**src/rtl/unfunnel_buffered_if.sv**
```systemverilog
// Handshake bundle for unfunnel_buffered: one word stream in, funnel_width lanes out.
// The slave modport is the unfunnel itself; master is the surrounding environment.
interface unfunnel_buffered_if #(
  parameter int unsigned FUNNEL_WIDTH = 4,
  parameter int unsigned DATA_WIDTH   = 32
);
  localparam int unsigned IW = (FUNNEL_WIDTH > 1) ? $clog2(FUNNEL_WIDTH) : 1;

  logic                               enq_ena;
  logic [DATA_WIDTH-1:0]              enq_v;
  logic [IW-1:0]                      enq_dest;
  logic                               enq_bcast;
  logic                               enq_rdy_c;
  logic [FUNNEL_WIDTH-1:0]            deq_ena_c;
  logic [FUNNEL_WIDTH*DATA_WIDTH-1:0] deq_v_c;
  logic [FUNNEL_WIDTH-1:0]            deq_rdy;
  logic [15:0]                        drop_count;

  modport master (
    output enq_ena, enq_v, enq_dest, enq_bcast, deq_rdy,
    input  enq_rdy_c, deq_ena_c, deq_v_c, drop_count
  );

  modport slave (
    input  enq_ena, enq_v, enq_dest, enq_bcast, deq_rdy,
    output enq_rdy_c, deq_ena_c, deq_v_c, drop_count
  );
endinterface

```
**src/rtl/unfunnel_buffered.sv**
```systemverilog
// Steers one word stream to per-lane FIFOs (unicast or broadcast); words for a
// non-existent lane are dropped and counted.
module unfunnel_buffered #(
  parameter int unsigned FUNNEL_WIDTH = 4,
  parameter int unsigned DATA_WIDTH   = 32,
  parameter int unsigned DEPTH        = 2
) (
  input  logic               CLK,
  input  logic               nRST,
  unfunnel_buffered_if.slave bus
);
  localparam int unsigned IW = (FUNNEL_WIDTH > 1) ? $clog2(FUNNEL_WIDTH) : 1;
  localparam int unsigned PW = $clog2(DEPTH);
  localparam int unsigned CW = $clog2(DEPTH + 1);

  logic [DATA_WIDTH-1:0]   mem    [FUNNEL_WIDTH][DEPTH];
  logic [PW-1:0]           rd_ptr [FUNNEL_WIDTH];
  logic [PW-1:0]           wr_ptr [FUNNEL_WIDTH];
  logic [CW-1:0]           count  [FUNNEL_WIDTH];
  logic [15:0]             drop_count;

  logic [FUNNEL_WIDTH-1:0] lane_full;
  logic [FUNNEL_WIDTH-1:0] push;
  logic [FUNNEL_WIDTH-1:0] pop;
  logic                    dest_valid;
  logic                    dest_full;
  logic                    enq_rdy_c;
  logic                    accept;
  logic [FUNNEL_WIDTH*DATA_WIDTH-1:0] deq_v_c;

  // Ready depends only on registered counts and dest/bcast, never on enq_ena.
  always_comb begin
    lane_full  = '0;
    push       = '0;
    pop        = '0;
    deq_v_c    = '0;
    dest_valid = 1'b0;
    dest_full  = 1'b0;
    for (int unsigned i = 0; i < FUNNEL_WIDTH; i++) begin
      lane_full[i] = (count[i] == CW'(DEPTH));
      if (bus.enq_dest == IW'(i)) begin
        dest_valid = 1'b1;
        dest_full  = lane_full[i];
      end
    end
    if (bus.enq_bcast)
      enq_rdy_c = ~|lane_full;
    else if (dest_valid)
      enq_rdy_c = ~dest_full;
    else
      enq_rdy_c = 1'b1;
    accept = bus.enq_ena & enq_rdy_c;
    for (int unsigned i = 0; i < FUNNEL_WIDTH; i++) begin
      push[i] = accept & (bus.enq_bcast | (bus.enq_dest == IW'(i)));
      pop[i]  = (count[i] != '0) & bus.deq_rdy[i];
      deq_v_c[i*DATA_WIDTH +: DATA_WIDTH] = mem[i][rd_ptr[i]];
    end
  end

  // Lane bookkeeping; push and pop in one cycle leave the count unchanged.
  always_ff @(posedge CLK or negedge nRST) begin
    if (!nRST) begin
      for (int unsigned i = 0; i < FUNNEL_WIDTH; i++) begin
        rd_ptr[i] <= '0;
        wr_ptr[i] <= '0;
        count[i]  <= '0;
      end
      drop_count <= '0;
    end else begin
      for (int unsigned i = 0; i < FUNNEL_WIDTH; i++) begin
        if (push[i]) wr_ptr[i] <= wr_ptr[i] + PW'(1);
        if (pop[i])  rd_ptr[i] <= rd_ptr[i] + PW'(1);
        if (push[i] && !pop[i])
          count[i] <= count[i] + CW'(1);
        else if (!push[i] && pop[i])
          count[i] <= count[i] - CW'(1);
      end
      if (accept && !bus.enq_bcast && !dest_valid && (drop_count != 16'hFFFF))
        drop_count <= drop_count + 16'd1;
    end
  end

  // Payload storage needs no reset: counts gate visibility.
  always_ff @(posedge CLK) begin
    for (int unsigned i = 0; i < FUNNEL_WIDTH; i++) begin
      if (push[i]) mem[i][wr_ptr[i]] <= bus.enq_v;
    end
  end

  assign bus.enq_rdy_c  = enq_rdy_c;
  assign bus.deq_ena_c  = pop;
  assign bus.deq_v_c    = deq_v_c;
  assign bus.drop_count = drop_count;
endmodule
```
**src/flat_wrapper.sv**
```systemverilog
// flat-port wrapper written by rule: the top's interface ports become plain ports
module unfunnel_buffered_flat 
#(
  parameter int unsigned FUNNEL_WIDTH = 4,
  parameter int unsigned DATA_WIDTH   = 32,
  parameter int unsigned DEPTH        = 2
)
  (CLK, nRST, bus_enq_ena, bus_enq_v, bus_enq_dest, bus_enq_bcast, bus_deq_rdy, bus_enq_rdy_c, bus_deq_ena_c, bus_deq_v_c, bus_drop_count);
  unfunnel_buffered_if #(.FUNNEL_WIDTH(FUNNEL_WIDTH), .DATA_WIDTH(DATA_WIDTH)) bus_i ();
  input  logic CLK;
  input  logic nRST;
  input wire logic [$bits(bus_i.enq_ena)-1:0] bus_enq_ena;
  input wire logic [$bits(bus_i.enq_v)-1:0] bus_enq_v;
  input wire logic [$bits(bus_i.enq_dest)-1:0] bus_enq_dest;
  input wire logic [$bits(bus_i.enq_bcast)-1:0] bus_enq_bcast;
  input wire logic [$bits(bus_i.deq_rdy)-1:0] bus_deq_rdy;
  output wire logic [$bits(bus_i.enq_rdy_c)-1:0] bus_enq_rdy_c;
  output wire logic [$bits(bus_i.deq_ena_c)-1:0] bus_deq_ena_c;
  output wire logic [$bits(bus_i.deq_v_c)-1:0] bus_deq_v_c;
  output wire logic [$bits(bus_i.drop_count)-1:0] bus_drop_count;
  assign bus_i.enq_ena = bus_enq_ena;
  assign bus_i.enq_v = bus_enq_v;
  assign bus_i.enq_dest = bus_enq_dest;
  assign bus_i.enq_bcast = bus_enq_bcast;
  assign bus_i.deq_rdy = bus_deq_rdy;
  assign bus_enq_rdy_c = bus_i.enq_rdy_c;
  assign bus_deq_ena_c = bus_i.deq_ena_c;
  assign bus_deq_v_c = bus_i.deq_v_c;
  assign bus_drop_count = bus_i.drop_count;
  unfunnel_buffered #(.FUNNEL_WIDTH(FUNNEL_WIDTH), .DATA_WIDTH(DATA_WIDTH), .DEPTH(DEPTH)) u_core (.CLK(CLK), .nRST(nRST), .bus(bus_i));
endmodule
```
**config.mk**
```make
export PLATFORM = ihp-sg13g2
export DESIGN_NAME = unfunnel_buffered_flat
export DESIGN_NICKNAME = d
export VERILOG_FILES = /design/src/rtl/unfunnel_buffered_if.sv /design/src/rtl/unfunnel_buffered.sv /design/src/flat_wrapper.sv
export SDC_FILE = /design/constraint.sdc
export NUM_CORES = 1
export LEC_CHECK = 0
export ABC_AREA = 0
export BUFFER_PORTS_ARGS = -buffer_cell sg13g2_buf_2
export CAP_MARGIN = 20
export CELL_PAD_IN_SITES_DETAIL_PLACEMENT = 1
export CELL_PAD_IN_SITES_GLOBAL_PLACEMENT = 1
export CORE_MARGIN = 18
export CORE_UTILIZATION = 25
export DETAILED_ROUTE_END_ITERATION = 10
export PLACE_DENSITY = 0.47
export SLEW_MARGIN = 15
export SYNTH_ARGS = -nofsm -noshare
export SYNTH_HDL_FRONTEND = slang
export SYNTH_SLANG_ARGS = --single-unit
export TNS_END_PERCENT = 100
```
**constraint.sdc**
```tcl
create_clock -name CLK -period 2.6 [get_ports CLK]
set_input_delay 0.13 -clock CLK [delete_from_list [all_inputs] [get_ports CLK]]
set_output_delay 0.13 -clock CLK [all_outputs]
set_load 0.01 [all_outputs]
```
# Word-level counts from Yosys, hierarchy flattened
# Memories as Yosys holds them, arrays and structs flattened.
# Index checks and enable logic that the tools add are counted.
op_classes:
  addsub: 17
  multipliers: 0
  div_mod_pow: 0
  n_lt_le_gt_ge: 12
  n_eq_ne: 8
  shifts: 0
  mux: 46
  bitwise: 22
  n_reduce_logical: 36
ops:
  columns: ["op", "n"]
  rows:
  - ["$mux W32", 16]
  - ["$mux W64", 4]
  - ["$demux W32 S1", 4]
  - ["$add A16 B1 Y16 const B", 1]
  - ["$ge A2 B2 Y1 const B", 8]
  - ["$mux W2", 8]
  - ["$ne A16 B16 Y1 const B", 1]
  - ["$not A1 Y2", 8]
  - ["$reduce_bool A2 Y1", 8]
  - ["$logic_and A1 B1 Y1", 15]
  - ["$mux W1", 14]
  - ["$eq A2 B2 Y1 const B", 6]
  - ["$logic_not A1 Y1", 11]
  - ["$and A1 B1 Y1", 9]
  - ["$add A1 B1 Y1 const B", 8]
  - ["$add A2 B1 Y2 const B", 4]
  - ["$lt A2 B1 Y1 const B", 4]
  - ["$sub A2 B1 Y2 const B", 4]
  - ["$or A1 B1 Y1", 4]
  - ["$reduce_or A4 Y1", 1]
  - ["$eq A2 B1 Y1 const B", 1]
  - ["$logic_not A2 Y1", 1]
  - ["$not A1 Y1", 1]
word_totals:
  register_bits: 32
  latchBits: 0
  mem_bits_rw: 256
  romBits: 0
  out_inout_bits: 149
  wordCells: 155
  memories: 1
mem_list:
  columns: ["memory", "depth", "word_bits", "rd", "rd_ports_with_merged_regs", "write_ports", "line_no", "source"]
  rows:
  - ["u_core.mem", 4, 64, 4, 0, 4, "unfunnel_buffered.sv:16", "logic [DATA_WIDTH-1:0] mem [FUNNEL_WIDTH][DEPTH];"]

# Depth between registers and ports, before layout
# Gate-level depths: netlist of the first run.
logic_depth:
  ltp_word: 14
  depth_mapped: 9

# Least setup slack after synthesis of the first run
# OpenSTA, ideal clock, no wires.
synth_timing:
  path_kind: "register -> register"
  from: "register u_core.count[2] in the netlist's numbering"
  to: "memory u_core.mem[3][33] in the netlist's numbering"
  setup_ps: 122
  arrival_ps: 1200
  path_slack_ps: 1278
  path_stages_with_launch: 8
  path_buffers: 2
  period_less_slack_ps: 1322
  path_cell_list: "dfrbpq_1 -> nand2b_2 -> a22oi_1 -> nor4_2 -> nor2b_1 -> buf_4 -> buf_8 -> mux2_1"
synth_lines:
  columns: ["item", "line_no", "source"]
  rows:
  - ["start: declaration", "unfunnel_buffered.sv:19", "logic [CW-1:0] count [FUNNEL_WIDTH];"]
  - ["start signal: indexed assignment", "unfunnel_buffered.sv:74", "count[i] <= count[i] + CW'(1);"]
  - ["start signal: indexed assignment", "unfunnel_buffered.sv:76", "count[i] <= count[i] - CW'(1);"]
  - ["end: declaration", "unfunnel_buffered.sv:16", null]

==> results of run 1 <==
-- cells by family after synthesis --
kind of cell    count (synthesis)
compound gates                 17
xor+xnor                       17
buf+inv                       107
flops                         272
mux                           384
other cells                     2
simple gates                   45
-- power by group through the flow --
| stage | clock network, W | registers, W | logic, W |
|---|---|---|---|
| 6_report | 0.00409 | 0.00933 | 0.00561 |
| 5_1_grt | 0.00435 | 0.00953 | 0.00623 |
| 4_1_cts | 0.00419 | 0.00938 | 0.00588 |
| 3_5_place_dp | 0 | 0.00942 | 0.00583 |
| 3_3_place_gp | 0 | 0.00939 | 0.00582 |
| 2_1_floorplan | 0 | 0.00906 | 0.00386 |
-- stage by stage --
step | utilization [%] | setup WS, ps | total power [W] | instance area, um2 | std cells
2_1_floorplan | - | 1280 | 0.0129 | 24200 | 1114
3_3_place_gp | 28.8 | 657 | 0.0152 | 25300 | 1254
3_5_place_dp | 28.8 | 642 | 0.0152 | 25300 | 1254
4_1_cts | 31.5 | 683 | 0.0194 | 27600 | 1307
5_1_grt | 31.5 | 521 | 0.0201 | 27600 | 1307
6_report | 31.5 | 755 | 0.0190 | 27600 | 1307
-- worst max-delay path, stage by stage (launching register included) --
cell	delay (ps)
dfrbpq_1	230
nand2b_2	130
a22oi_1	140
nor4_2	340
nor2b_1	180
buf_2	200
buf_1	290
mux2_1	220
-- sequential cells by signal, summed over array words and instances, names as in the netlist --
register,count
u_core.mem,256
u_core.count,8
u_core.rd_ptr,4
u_core.wr_ptr,4
-- synthesized netlist by cell type (all sizes together), types with 4 or more instances --
library cell    n
buf            97
xnor2          13
a221oi          4
mux2          384
nor2b           4
o21ai           5
nand2b          9
nor2            6
a21oi           5
dfrbpq        272
inv            10
nand2           8
xor2            4
-- cell type report --
class                      instances  area share [%]
timing repair buffer             241            7.77
inverter                          10           0.204
clock buffer                      49            8.05
multi-input combinational        463            28.5
tie                              272            7.15
sequential                       272            48.3
-- per-layer routing --
layer / up-vias / track usage, % / wire, um
Metal1: 3814 / - / -
Metal2: 3105 / 12.9 / 25000
Metal3: 6 / 9.52 / 22000
Metal4: 0 / 0 / 20
Metal5: - / 0 / 0
-- worst min path at each step --
stage,startpoint,endpoint,cells past startpoint
3_3_place_gp,u_core.wr_ptr[3],u_core.wr_ptr[3],1
6_report,bus_deq_rdy[2],u_core.count[3],3
4_1_cts,bus_deq_rdy[2],u_core.count[3],3
3_5_place_dp,u_core.wr_ptr[3],u_core.wr_ptr[3],1
2_1_floorplan,bus_deq_rdy[1],u_core.count[5],1
5_1_grt,bus_enq_v[26],u_core.mem[0][26],2
==> flow_summary.ini, run 1 <==
[layout]
layout_commonest_cell = mux2_1
nets = 1345
fill_cells = 5881
drive_above_1_share_pct = 19.6
final_cell_mix = 382 x mux2_1, 272 x dfrbpq_1, 256 x tiehi, 190 x buf_2, 49 x buf_16
diodes = 0
multi_input_area_um2 = 7880
seq_area_um2 = 13300
areaGrowthSynthToFinish_pct = 24.2

[placement]
routabilityCongestion = 0.498
io_buffers = 174
hpwlAfterDp_um = 35500

[clocking]
numClockSinks = 272
postCtsSetupRepairBufs = 0
clk_pin_slew_ps = 30
cts_resized = 0
cts_tree = done
htree_levels = 3
cts_buffers = 43
clockBufferDepth = 3
clock_latency_ps = 270
hold_buffers = 4
root_buffer = buf_16

[timing]
tightest_slew_ps = 538
slew_violations = 0
fin_skew_ps = 4.17
finalCriticalPeriod_ps = 1850
finalHoldViolCount = 0
relSlewSlack_pct = 78.5
setup_tns_ps = 0
min_period_over_period_pct = 71.0
grt_setup_unrepaired = false
worst_hold_slack_ps = 103
setup_viol = 0
max_freq_mhz = 542
drv_fanout = 0

[synthesis]
synth_seq_area_share_pct = 60.0
ys_warn_count = 1
synth-seq-cells = 272
synth_ff_type = dfrbpq_1
netlist_instances = 844
yosys.area_share.simple_pct = 2.08
synth_comb_area_leader = multiplexers
synth_mux_area_share_pct = 31.4
synth_area_leaders = dfrbpq_1 60%, mux2_1 31%, buf_1 2.1%
post_synth.cell_area_avg_um2 = 26.3
synth_cell_types = 37
synth_top_area_share_pct = 60.0
syn_area_um2 = 22200
synth_compound_area_share_pct = 0.882
synthXorXnorAreaFrac_pct = 1.11
synth_top_area_cell = dfrbpq_1

[floorplanning]
start_util_pct = 25.3
rows = 78
die_w_um = 334
die_area_um2 = 112000
core_area_um2 = 87700
taps = 0
die_h_um = 334
pin_count = 191

[critical_path]
path_class = reg2reg
arrival_ps = 2000
start_kind = flip-flop
path_max_fanout = 8
cp-end-kind = flip-flop
r2r_end = u_core.mem[3][49]
r2r_slack_ps = 750
rr_worst_depth = 7
reg2reg_from = u_core.count[2]
setup.worst_path.end = u_core.mem[3][49]
cp_data_required_time_ps = 2750
cp-startpoint = u_core.count[2]

[route]
route.detailed.drc = 0
vias = 6925
wirelength_um = 47000
drtIter0Drc = 144
wl_per_cell_um = 36.0
via_per_inst = 5.30
drtAntennaViolNets = 0
dr.pass1.iters = 4

[power_and_ir_drop]
clock_power_share_pct = 21.5
seq_power_share_pct = 49.0
p_switching_w = 0.00444
worst_ir_drop_vdd_mv = 8.29
p_leak_nw = 3860
p_per_area_nw_per_um2 = 690
p_int_w = 0.0146
swShare_pct = 23.3
share_comb_of_total_power_pct = 29.5

[global_routing]
antenna_found_initial = 0
grt_util_all_layers_pct = 5.52
grt_max_degree = 9
grt_first_pass_wirelength_um = 67700
grt_overflow_total = 0
first_global_vias = 8170

[job]
max_cap_viol_count = 0

[run_status]
status = completed

[min_path]
hold_class = in2reg
Note: power is estimated with default switching activity, not from simulation.
==> run 2: changes to the inputs <==
Settings changed: ABC_AREA 0 to 1, PLACE_DENSITY 0.47 to 0.49.
Clock period 2.6 ns to 1.86 ns, I/O delays scaled along.
==> run 2 against run 1 <==
  * Via count up 47%
  * First-iteration DRC count up 76%
  * Global-route usage up 0.36 points
  * Maximum frequency up 15%
  * Clock power up 41%
  * Register-to-register slack worse by 490 ps
  * Cell area up 7.3%
  * Clock-buffer cell count unchanged
  * Critical path depth up 4
  * Cell count up 57%
  * Sequential power up 36%
  * Hold slack worse by 36 ps
==> flow_summary.ini, run 2 <==
[clocking]
root_buffer = buf_16
clockBufferDepth = 3
clk_pin_slew_ps = 30
cts_resized = 0
numClockSinks = 272
cts_buffers = 43
clock_latency_ps = 280
hold_buffers = 1
htree_levels = 3
cts_tree = done
postCtsSetupRepairBufs = 0

[timing]
finalCriticalPeriod_ps = 1600
drv_fanout = 0
grt_setup_unrepaired = false
tightest_slew_ps = 306
relSlewSlack_pct = 87.8
max_freq_mhz = 625
slew_violations = 0
layout_setup_ws_ps = 260
finalHoldViolCount = 0
fin_skew_ps = 5.32
setup_viol = 0
worst_hold_slack_ps = 66.7
min_period_over_period_pct = 86.0
setup_tns_ps = 0

[critical_path]
reg2reg_from = u_core.count[1]
path_class = reg2reg
max_stage_delay_ps = 210
arrival_ps = 1740
r2r_slack_ps = 260
r2r_end = u_core.mem[1][58]
crit_path_top_delay_cell = nand3_1
cp_data_required_time_ps = 2000
crit_chain = nor2b_1, nand2_1, nand2_2, nor2_2, buf_1, nand3_1, nor2_2, buf_2, buf_1, nand2_2, o21ai_1
setup.worst_path.end = u_core.mem[1][58]
path_max_fanout = 8
rr_worst_depth = 11
cp-end-kind = flip-flop
start_kind = flip-flop
cp-startpoint = u_core.count[1]

[synthesis]
synth_top_area_share_pct = 52.9
ys_warn_count = 1
netlist_instances = 1532
post_synth.cell_area_avg_um2 = 16.4
synth_compound_area_share_pct = 14.0
synth-seq-cells = 272
synthXorXnorAreaFrac_pct = 0.692
synth_cell_types = 23
synth_seq_area_share_pct = 52.9
synth_comb_area_leader = buffers and inverters
synth_top_area_cell = dfrbpq_1
synth_ff_type = dfrbpq_1
yosys.cell_count.top_type = o21ai_1
yosys.area_share.simple_pct = 15.6
ys_top_cells_by_count = 388 x o21ai_1, 280 x nand2_1, 272 x dfrbpq_1
syn_area_um2 = 25200
synth_mux_area_share_pct = 0
synth_area_leaders = dfrbpq_1 53%, o21ai_1 14%, nand2_1 8.1%

[layout]
final_cell_mix = 388 x o21ai_1, 280 x nand2_1, 272 x dfrbpq_1, 261 x inv_1, 256 x tiehi
seq_area_um2 = 13300
stdcell_count = 2047
areaGrowthSynthToFinish_pct = 17.7
drive_above_1_share_pct = 20.4
multi_input_area_um2 = 7630
nets = 2085
fill_cells = 7235
diodes = 0
largest_reg_flops = 256
layout_commonest_cell = o21ai_1

[route]
wl_metal2_um = 26300
vias = 10200
wl_per_cell_um = 27.2
via_per_inst = 4.96
drtAntennaViolNets = 0
drtIter0Drc = 253
route.detailed.drc = 0
metal4_wirelength_um = 95
wirelength_um = 55700
dr.pass1.iters = 4
dr_wl_metal3_um = 29200
dr.max_layer_used = Metal4

[global_routing]
grt_overflow_total = 0
grt_max_degree = 9
first_global_vias = 11400
grt_util_all_layers_pct = 5.87
grt_first_pass_wirelength_um = 83200
antenna_found_initial = 0

[placement]
routabilityCongestion = 0.512
post-place-cells = 1997
hpwlAfterDp_um = 43200
place_ws_ps = 184
io_buffers = 174

[floorplanning]
rows = 83
core_area_um2 = 99400
die_w_um = 353
die_area_um2 = 125000
start_util_pct = 25.3
die_h_um = 353
taps = 0
pin_count = 191

[power_and_ir_drop]
p_switching_w = 0.00711
p_leak_nw = 4340
p_int_w = 0.0188
total_power_w = 0.0259
clock_power_share_pct = 22.2
p_per_area_nw_per_um2 = 874
share_comb_of_total_power_pct = 28.6
seq_power_share_pct = 49.1
worst_ir_drop_vdd_mv = 9.21
swShare_pct = 27.5

[min_path]
hold_class = in2reg

[job]
max_cap_viol_count = 0

[run_status]
status = completed
run 2: area by class of cell:
class	count	area share, %
flip-flops and latches	272	45.0
multi-input cells	859	25.8
repair buffers	331	10.2
clock buffers	49	7.51
tie cells	272	6.67
inverters	264	4.91
run 2: kinds of logic after synthesis:
logic type,count (synthesis)
simple gates,459
compound gates,388
flops,272
buf+inv,399
xor+xnor,12
other cells,2
run 2: worst min path at each step:
stage | slack [ps] | cells after the start | from | to
2_1_floorplan | 190 | 0 | nRST | u_core.count[0]
3_3_place_gp | 290 | 2 | u_core.mem[2][3] | u_core.mem[2][3]
3_5_place_dp | 290 | 2 | u_core.mem[2][10] | u_core.mem[2][10]
4_1_cts | 9 | 3 | bus_enq_v[12] | u_core.mem[1][44]
6_report | 70 | 3 | bus_enq_v[12] | u_core.mem[1][12]
5_1_grt | 20 | 3 | bus_enq_v[12] | u_core.mem[1][44]
run 2: routing by layer:
layer / vias up / global-route usage [%]
Metal5: - / 0
Metal4: 0 / 0
Metal3: 29 / 11.3
Metal2: 4446 / 12.2
Metal1: 5680 / -
run 2: critical path, delay by kind of cell (launching register included):
family / cells / cell delay, ps
compound gates: 1 / 50
buf+inv: 3 / 490
flops: 1 / 200
simple gates: 7 / 720
run 2: through the flow:
stage | cell area, um2 | utilization (%)
floorplan | 27100 | -
global placement | 27400 | 27.5
detailed placement | 27400 | 27.5
CTS | 29600 | 29.8
global route | 29600 | 29.8
finish | 29600 | 29.8
run 2: power groups by stage:
| stage | clock network, W | logic (W) | registers, W |
|---|---|---|---|
| finish | 0.00576 | 0.00741 | 0.0127 |
| global route | 0.00609 | 0.00860 | 0.0130 |
| CTS | 0.00588 | 0.00776 | 0.0128 |
| detailed placement | 0 | 0.00770 | 0.0128 |
| global placement | 0 | 0.00759 | 0.0128 |
| floorplan | 0 | 0.00498 | 0.0125 |
